## config.mk

```make
export PLATFORM = asap7
export DESIGN_NAME = softmax_backward_unit_flat
export DESIGN_NICKNAME = d
export VERILOG_FILES = /design/src/rtl/softmax_backward_if.sv /design/src/rtl/softmax_backward_unit.sv /design/src/flat_wrapper.sv
export SDC_FILE = /design/constraint.sdc
export NUM_CORES = 2
export LEC_CHECK = 0
export CELL_PAD_IN_SITES_DETAIL_PLACEMENT = 0
export CELL_PAD_IN_SITES_GLOBAL_PLACEMENT = 1
export CORE_ASPECT_RATIO = 2
export CORE_MARGIN = 1.2
export CORE_UTILIZATION = 25
export CORNER = TC
export DETAILED_ROUTE_END_ITERATION = 10
export DONT_BUFFER_PORTS = 1
export PLACE_DENSITY_LB_ADDON = 0.1
export SLEW_MARGIN = 10
export SYNTH_ARGS = -nofsm -noshare
export SYNTH_HDL_FRONTEND = slang
export SYNTH_SLANG_ARGS = --single-unit
```

## constraint.sdc

```tcl
# times in ps, capacitances in fF
create_clock -name clk -period 3550 [get_ports clk]
set_input_delay 177.5 -clock clk [delete_from_list [all_inputs] [get_ports clk]]
set_output_delay 177.5 -clock clk [all_outputs]
set_load 1 [all_outputs]
```

## src/rtl/softmax_backward_if.sv

```systemverilog
// Handshake bundle for the softmax backward unit: y/dy vectors in, dx vector out.
// Element i of each vector sits at [i*DATA_WIDTH +: DATA_WIDTH].
interface softmax_backward_if #(
  parameter int DATA_WIDTH = 16,
  parameter int VEC_LEN    = 8
);
  logic [VEC_LEN*DATA_WIDTH-1:0] y_in;
  logic [VEC_LEN*DATA_WIDTH-1:0] dy_in;
  logic                          valid_in;
  logic                          ready_in;
  logic [VEC_LEN*DATA_WIDTH-1:0] dx_out;
  logic                          valid_out;
  logic                          ready_out;

  modport master (
    output y_in, dy_in, valid_in, ready_out,
    input  ready_in, dx_out, valid_out
  );

  modport slave (
    input  y_in, dy_in, valid_in, ready_out,
    output ready_in, dx_out, valid_out
  );
endinterface

```

## src/rtl/softmax_backward_unit.sv

```systemverilog
// Softmax backward pass dx_i = y_i * (dy_i - sum_j dy_j*y_j) for one vector,
// computed sequentially: a DOT phase then a SCALE phase, one element per cycle.
module softmax_backward_unit #(
  parameter int DATA_WIDTH = 16,
  parameter int VEC_LEN    = 8,
  parameter int FRAC_BITS  = 15
) (
  input  logic               clk,
  input  logic               rst_n,
  softmax_backward_if.slave  bus
);
  localparam int IDX_W  = (VEC_LEN > 1) ? $clog2(VEC_LEN) : 1;
  localparam int VEC_W  = VEC_LEN * DATA_WIDTH;
  localparam int TERM_W = 2 * DATA_WIDTH + 1;
  localparam int ACC_W  = TERM_W + $clog2(VEC_LEN);
  localparam int DIFF_W = ACC_W + 1;
  localparam int PROD_W = DIFF_W + DATA_WIDTH + 1;

  localparam logic [IDX_W-1:0] LAST_IDX = IDX_W'(VEC_LEN - 1);
  localparam logic signed [PROD_W-1:0] SAT_MAX =
    {{(PROD_W-DATA_WIDTH+1){1'b0}}, {(DATA_WIDTH-1){1'b1}}};
  localparam logic signed [PROD_W-1:0] SAT_MIN =
    {{(PROD_W-DATA_WIDTH+1){1'b1}}, {(DATA_WIDTH-1){1'b0}}};

  typedef enum logic [1:0] {IDLE, DOT, SCALE, OUTPUT} state_t;

  function automatic logic signed [DATA_WIDTH-1:0] scale_sat(
    input logic signed [PROD_W-1:0] prod
  );
    logic signed [PROD_W-1:0] shifted;
    shifted = prod >>> FRAC_BITS;
    if (shifted > SAT_MAX) return SAT_MAX[DATA_WIDTH-1:0];
    if (shifted < SAT_MIN) return SAT_MIN[DATA_WIDTH-1:0];
    return shifted[DATA_WIDTH-1:0];
  endfunction

  state_t                   state, next_state;
  logic [IDX_W-1:0]         idx;
  logic [VEC_W-1:0]         y_p0, dy_p0;
  logic signed [ACC_W-1:0]  acc_p1;
  logic [VEC_W-1:0]         dx_p2;
  logic                     last;

  logic [DATA_WIDTH-1:0]        y_cur;
  logic signed [DATA_WIDTH-1:0] dy_cur;
  logic signed [TERM_W-1:0]     dy_term, y_term, dot_term;
  logic signed [ACC_W-1:0]      dot_q;
  logic signed [DIFF_W-1:0]     diff;
  logic signed [PROD_W-1:0]     y_wide, diff_wide, prod;

  assign last   = (idx == LAST_IDX);
  assign y_cur  = y_p0[idx*DATA_WIDTH +: DATA_WIDTH];
  assign dy_cur = dy_p0[idx*DATA_WIDTH +: DATA_WIDTH];

  // DOT multiplier: signed gradient times zero-extended probability
  assign dy_term  = TERM_W'(dy_cur);
  assign y_term   = TERM_W'(y_cur);
  assign dot_term = dy_term * y_term;

  // SCALE multiplier: floor-shifted dot product, full-width difference
  assign dot_q     = acc_p1 >>> FRAC_BITS;
  assign diff      = DIFF_W'(dy_cur) - DIFF_W'(dot_q);
  assign y_wide    = PROD_W'(y_cur);
  assign diff_wide = PROD_W'(diff);
  assign prod      = y_wide * diff_wide;

  always_ff @(posedge clk or negedge rst_n) begin
    if (!rst_n) state <= IDLE;
    else        state <= next_state;
  end

  always_comb begin
    next_state = state;
    case (state)
      IDLE:    if (bus.valid_in)  next_state = DOT;
      DOT:     if (last)          next_state = SCALE;
      SCALE:   if (last)          next_state = OUTPUT;
      OUTPUT:  if (bus.ready_out) next_state = IDLE;
      default:                    next_state = IDLE;
    endcase
  end

  always_comb begin
    bus.ready_in  = (state == IDLE);
    bus.valid_out = (state == OUTPUT);
  end

  always_ff @(posedge clk or negedge rst_n) begin
    if (!rst_n) begin
      y_p0   <= '0;
      dy_p0  <= '0;
      acc_p1 <= '0;
      dx_p2  <= '0;
      idx    <= '0;
    end else begin
      case (state)
        IDLE: begin
          if (bus.valid_in) begin
            y_p0   <= bus.y_in;
            dy_p0  <= bus.dy_in;
            acc_p1 <= '0;
            idx    <= '0;
          end
        end
        // stage p1: accumulate dot product
        DOT: begin
          acc_p1 <= acc_p1 + ACC_W'(dot_term);
          idx    <= last ? '0 : idx + 1'b1;
        end
        // stage p2: scale and write one dx element
        SCALE: begin
          dx_p2[idx*DATA_WIDTH +: DATA_WIDTH] <= scale_sat(prod);
          idx <= last ? '0 : idx + 1'b1;
        end
        default: ;
      endcase
    end
  end

  assign bus.dx_out = dx_p2;
endmodule

```

## src/flat_wrapper.sv

```systemverilog
// flat-port wrapper written by rule: the top's interface ports become plain ports
module softmax_backward_unit_flat 
#(
  parameter int DATA_WIDTH = 16,
  parameter int VEC_LEN    = 8,
  parameter int FRAC_BITS  = 15
)
  (clk, rst_n, bus_y_in, bus_dy_in, bus_valid_in, bus_ready_out, bus_ready_in, bus_dx_out, bus_valid_out);
  softmax_backward_if #(.DATA_WIDTH(DATA_WIDTH), .VEC_LEN(VEC_LEN)) bus_i ();
  input  logic clk;
  input  logic rst_n;
  input wire logic [$bits(bus_i.y_in)-1:0] bus_y_in;
  input wire logic [$bits(bus_i.dy_in)-1:0] bus_dy_in;
  input wire logic [$bits(bus_i.valid_in)-1:0] bus_valid_in;
  input wire logic [$bits(bus_i.ready_out)-1:0] bus_ready_out;
  output wire logic [$bits(bus_i.ready_in)-1:0] bus_ready_in;
  output wire logic [$bits(bus_i.dx_out)-1:0] bus_dx_out;
  output wire logic [$bits(bus_i.valid_out)-1:0] bus_valid_out;
  assign bus_i.y_in = bus_y_in;
  assign bus_i.dy_in = bus_dy_in;
  assign bus_i.valid_in = bus_valid_in;
  assign bus_i.ready_out = bus_ready_out;
  assign bus_ready_in = bus_i.ready_in;
  assign bus_dx_out = bus_i.dx_out;
  assign bus_valid_out = bus_i.valid_out;
  softmax_backward_unit #(.DATA_WIDTH(DATA_WIDTH), .VEC_LEN(VEC_LEN), .FRAC_BITS(FRAC_BITS)) u_core (.clk(clk), .rst_n(rst_n), .bus(bus_i));
endmodule
```

* Word level (Yosys, flattened, before mapping)
Index checks and enable logic that the tools add are counted.
** Word-level totals
- Flip-flop bits (word level) :: 425
- Input port bits :: 260
- Output and inout port bits :: 130
- Word-level logic and storage cells :: 55
** Operators by class
- Add/sub/neg operators :: 4
- Multiply operators :: 2
- $lt $le $gt $ge :: 2
- Eq/ne operators :: 8
- Shifts and indexed selects :: 4
- Mux-type cells :: 21
- Reductions and logical operators :: 8
** Operator list (number)
- $shiftx A128 B8 Y16 :: 2
- $bwmux W128 :: 1
- $shift A16 B34 Y128 const A :: 1
- $shiftx A16 B34 Y128 :: 1
- $mux W16 :: 5
- $pmux W36 S2 :: 1
- $gt A39 B16 Y1 const B :: 1
- $lt A39 B16 Y1 const B :: 1
- $mul A17 B22 Y39 :: 1
- $add A36 B33 Y36 :: 1
- $mux W36 :: 1
- $neg A7 Y34 :: 1
- $mul A16 B17 Y33 :: 1
- $sub A16 B21 Y22 :: 1
- $mux W2 :: 4
- $pmux W2 S4 :: 1
- $mux W3 :: 2
- $pmux W3 S2 :: 1
- $reduce_and A2 Y1 :: 3
- $mux W1 :: 5
- $eq A2 B2 Y1 const B :: 2
- $ne A2 B1 Y1 const B :: 2
- $ne A2 B2 Y1 const B :: 2
- $reduce_and A4 Y1 :: 1
- 6 further kinds :: 7

* Longest topological paths before layout
- Word-level depth :: 13
- Mapped depth :: 55
- Gate-level depth less buffers :: 47

* Worst setup path after synthesis
No wires, ideal clock.
- Path type :: flip-flop to flip-flop
- Start :: register u_core.idx[0]
- End :: register u_core.dx_p2[10], in the netlist u_core.bus.dx_out[10]
- Library setup time :: 19.2 ps
- Arrival :: 1721.1 ps
- Required time :: 3530.8 ps
- Slack :: 1809.7 ps
- Cell stages (with the launch flop) :: 52
- Buffers on the path :: 7
- Clock period less this slack :: 1740.3 ps
- Cell sequence :: DFFASRHQNx1 BUFx3 AND2x2 AO33x2 AO221x1 BUFx2 BUFx2 FAx1 INVx1 AO21x1 AO31x2 MAJx2 MAJx2 MAJx2 MAJx2 MAJx2 MAJx2 MAJx2 [16 not listed] FAx1 INVx1 FAx1 INVx1 FAx1 MAJx2 MAJx2 MAJx2 MAJx2 MAJx2 OA21x2 OA21x2 XNOR2x2 AND4x1 BUFx2 BUFx2 AND5x2 OA31x2
** On the way
- Longest elaborated chain between the ends :: 12
** RTL lines
- start, declared :: RTL line softmax_backward_unit.sv:38 : logic [IDX_W-1:0] idx;
- start signal, assigned :: RTL line softmax_backward_unit.sv:108 : idx <= last ? '0 : idx + 1'b1;
- start signal, assigned :: RTL line softmax_backward_unit.sv:113 : idx <= last ? '0 : idx + 1'b1;
- $shiftx A128 B8 Y16 :: RTL line softmax_backward_unit.sv:53 : assign dy_cur = dy_p0[idx*DATA_WIDTH +: DATA_WIDTH];
- $sub A16 B21 Y22 :: RTL line softmax_backward_unit.sv:62 : assign diff = DIFF_W'(dy_cur) - DIFF_W'(dot_q);
- $mul A17 B22 Y39 :: RTL line softmax_backward_unit.sv:65 : assign prod = y_wide * diff_wide;
- $lt A39 B16 Y1 :: RTL line softmax_backward_unit.sv:33 : if (shifted < SAT_MIN) return SAT_MIN[DATA_WIDTH-1:0];
- $mux W1 (2 in series) :: RTL line softmax_backward_unit.sv:33
- $mux W1 :: RTL line softmax_backward_unit.sv:96 : case (state)
- $mux W16 :: RTL line softmax_backward_unit.sv:34 : return shifted[DATA_WIDTH-1:0];
- $mux W16 :: RTL line softmax_backward_unit.sv:33
- $mux W16 :: RTL line softmax_backward_unit.sv:96
- $shiftx A16 B34 Y128 :: RTL line softmax_backward_unit.sv:112 : dx_p2[idx*DATA_WIDTH +: DATA_WIDTH] <= scale_sat(prod);
- $bwmux W128 * :: RTL line softmax_backward_unit.sv:112
- end signal, assigned by index :: RTL line softmax_backward_unit.sv:112
- end, declared :: RTL line softmax_backward_unit.sv:41 : logic [VEC_W-1:0] dx_p2;
Every way passes the cells marked *; elsewhere a longest branch is shown, timed or not. The select of a mux whose other input is x is not followed.
A chain may end at the register's enable or synchronous reset.

* Worst setup path after layout
- Start :: register u_core.idx[1]
- End :: register u_core.dx_p2[105], in the netlist u_core.bus.dx_out[105]
Same word-level chain as after synthesis.

==> flow_summary_export.csv <==
group,metric,value,unit
floorplanning,fp.dieW,38.4,um
drt,drc,0,
global_routing,grt_max_degree,129,
global_routing,use_m3,0.226,
placement,io_buffers,0,
hold_path,holdCritStartpoint,"u_core.acc_p1[5]",
cts,insertion_delay,99,ps
global_routing,grt_pass1_vias,41400,
job,drv_cap,0,
logic_synthesis,avgSynthCellArea,0.126,sq um
global_routing,grt_first_pass_wirelength,29.5,mm
run_status,violations,"slew limit",
global_routing,m2_usage,0.155,
cts,postCtsHoldBufs,0,
timing,finalMaxSlewViolations,37,
placement,placed_area,671,sq um
critical_path,cpMostUsedCell,"MAJx2",
floorplanning,coreArea,0.00258,sq mm
cts,htreeDepth,1,
drt,ant_nets,0,
cts,clock_path_buffers,3,
drt,first_pass_iters,4,
global_routing,grt_use_total,0.0875,
layout,fin_area,685,sq um
critical_path,cp_max_fo,83,
critical_path,startpoint_type,"register",
layout,antenna_cells,0,
global_routing,grt_remaining_overflow,0,
placement,dp_cells,5980,
critical_path,r2r-start,"u_core.idx[1]",
drt,route.vias.total,42400,
global_routing,grtUsagem4,0.0191,
critical_path,required,3620,ps
floorplanning,dieArea,0.00286,sq mm
hold_path,hold_end,"u_core.acc_p1[5]",
logic_synthesis,synth_top_area_frac,0.248,
timing,max_freq,451,MHz
logic_synthesis,netlist_area,650,sq um
layout,finalNonFillerCells,6026,
layout,most-common-layout-cells,"INVx1 (1000), FAx1 (541), AO21x1 (520), AND2x2 (491)",
cts,clk_pin_slew_worst_paths,17,ps
drt,drt-vias-per-instance,7.04,
critical_path,endpoint_kind,"register",
timing,hold_viol,0,
floorplanning,ioPinCount,390,
critical_path,cpMaxStageDelayCell,"OA31x2",
layout,layout_commonest_cell,"INVx1",
cts,cts_setup_buffers,0,
timing,fin_worst_skew,12.3,ps
critical_path,critPathKind,"reg2reg",
critical_path,worst-r2r-setup-slack,1332,ps
hold_path,whs_path_depth,1,
critical_path,critPathMaxStageDelay,140,ps
cts,cts.sinks,425,
timing,min_period,2218,ps
critical_path,crit_arrival,2288,ps
floorplanning,die_h,74.5,um
cts,cts_buffers,25,
run_status,status,"finished with violations",
logic_synthesis,synth-async-reset-ratio,1.00,
logic_synthesis,synth_top_flop_cell,"DFFASRHQNx1",
global_routing,busiest_layer,"M3",
timing,worstMarginPinSlew,375,ps
critical_path,r2r_end,"u_core.bus.dx_out[105]",
timing,setup_viol,0,
timing,slew_headroom,-0.171,
critical_path,critPathTopFamily,"adder cells",
hold_path,min_path_type,"reg2reg",
cts,cts-root-buf,"BUFx16f",
drt,drt-total-wl,21.1,mm
logic_synthesis,yosys.area.top_type,"DFFASRHQNx1",
critical_path,crit_start,"u_core.idx[1]",
critical_path,cp_num_buf_inv,11,
logic_synthesis,synth_area_leaders,"DFFASRHQNx1 (25%), FAx1 (17%), AO21x1 (7.0%), INVx1 (6.7%), AND2x2 (6.6%)",
layout,drive_above_1_share,0.260,
logic_synthesis,synth-seq-area-share,0.248,
layout,area_growth,5.43,%
cts,ctsResizeCount,0,
logic_synthesis,ys_types,52,
critical_path,reg2regPathDepth,50,
timing,fin_tns_setup,0,ps
placement,dp_hpwl,16.4,mm
drt,wl_per_cell,3.50,um
cts,cts_tree,"done",
logic_synthesis,ys_ff_latch,425,
logic_synthesis,yosysWarnings,1,
layout,nets,6145,
timing,finalCritPeriodShare,0.625,
floorplanning,start_util,0.251,
floorplanning,rows,266,
logic_synthesis,syn_inst,5135,
timing,grt_setup_unrepaired,"false",
drt,drt_iter0_drc,994,
placement,gp_congestion,0.562,
[per-layer routing]
layer / share of wire / routed length [um]
M7: 0 / 0
M6: 0 / 0
M5: 0.023 / 490
M4: 0.055 / 1150
M3: 0.61 / 12800
M2: 0.32 / 6660
[logic make-up (layout without fill, tap and decap cells)]
kind of cell             Yosys count  count (layout)  share of synthesized area
other                              1             425                  0.0000673
adder cells (fa/ha/maj)          624             624                      0.187
AND/OR/NAND/NOR                 1482            1482                      0.205
buffers and inverters           1314            1115                      0.106
AO/OA/AOI/OAI                    988             988                      0.179
flip-flops                       425             425                      0.248
XOR/XNOR                         301             301                     0.0744
[cells in the mapped netlist (17+ instances only)]
master / n
INVx1: 1001
FAx1: 541
AO21x1: 520
AND2x2: 491
DFFASRHQNx1: 425
NAND2x1: 368
NOR2x1: 345
BUFx2: 292
XNOR2x2: 194
OA31x2: 122
AND3x1: 112
XOR2x2: 102
OA21x2: 95
MAJx2: 83
OR2x2: 63
OA211x2: 44
OR3x1: 42
AOI21x1: 34
OA22x2: 33
AO32x1: 28
OAI21x1: 27
OAI22x1: 20
AND4x1: 17
[state kept, by name, indices dropped and copies added (netlist names)]
name / cells
u_core.acc_p1: 36
u_core.bus.dx_out: 128
u_core.y_p0: 128
u_core.state: 2
u_core.idx: 3
u_core.dy_p0: 128
[final cells by class]
cell class,instances,area [sq um]
tie cells,425,18.6
clock buffers,33,11.6
flip-flops and latches,425,161
well taps,666,19.4
fillers,12100,1900
multi-input cells,3395,419
clock inverters,10,1.22
repair buffers,70,9.56
inverters,1002,43.9
[worst max-delay path by stage]
stage / end / slack (ps) / depth (start not counted)
floorplan: u_core.bus.dx_out[10] / 1810 / 51
global placement: u_core.bus.dx_out[41] / 1354 / 50
detailed placement: u_core.bus.dx_out[105] / 1343 / 50
CTS: u_core.bus.dx_out[105] / 1344 / 50
global route: u_core.bus.dx_out[45] / 1246 / 50
finish: u_core.bus.dx_out[105] / 1332 / 50
[metrics by stage]
step	hold WS, ps	util	setup slack, ps
2_1_floorplan	55.2	-	1810
3_3_place_gp	58.1	0.260	1354
3_5_place_dp	57.7	0.260	1343
4_1_cts	34.4	0.265	1344
5_1_grt	52.2	0.265	1246
6_report	57.1	0.265	1332
Power is left out: the tool's default activity adds up to more than one toggle a clock period on the data nets, which glitch-free logic cannot reach.
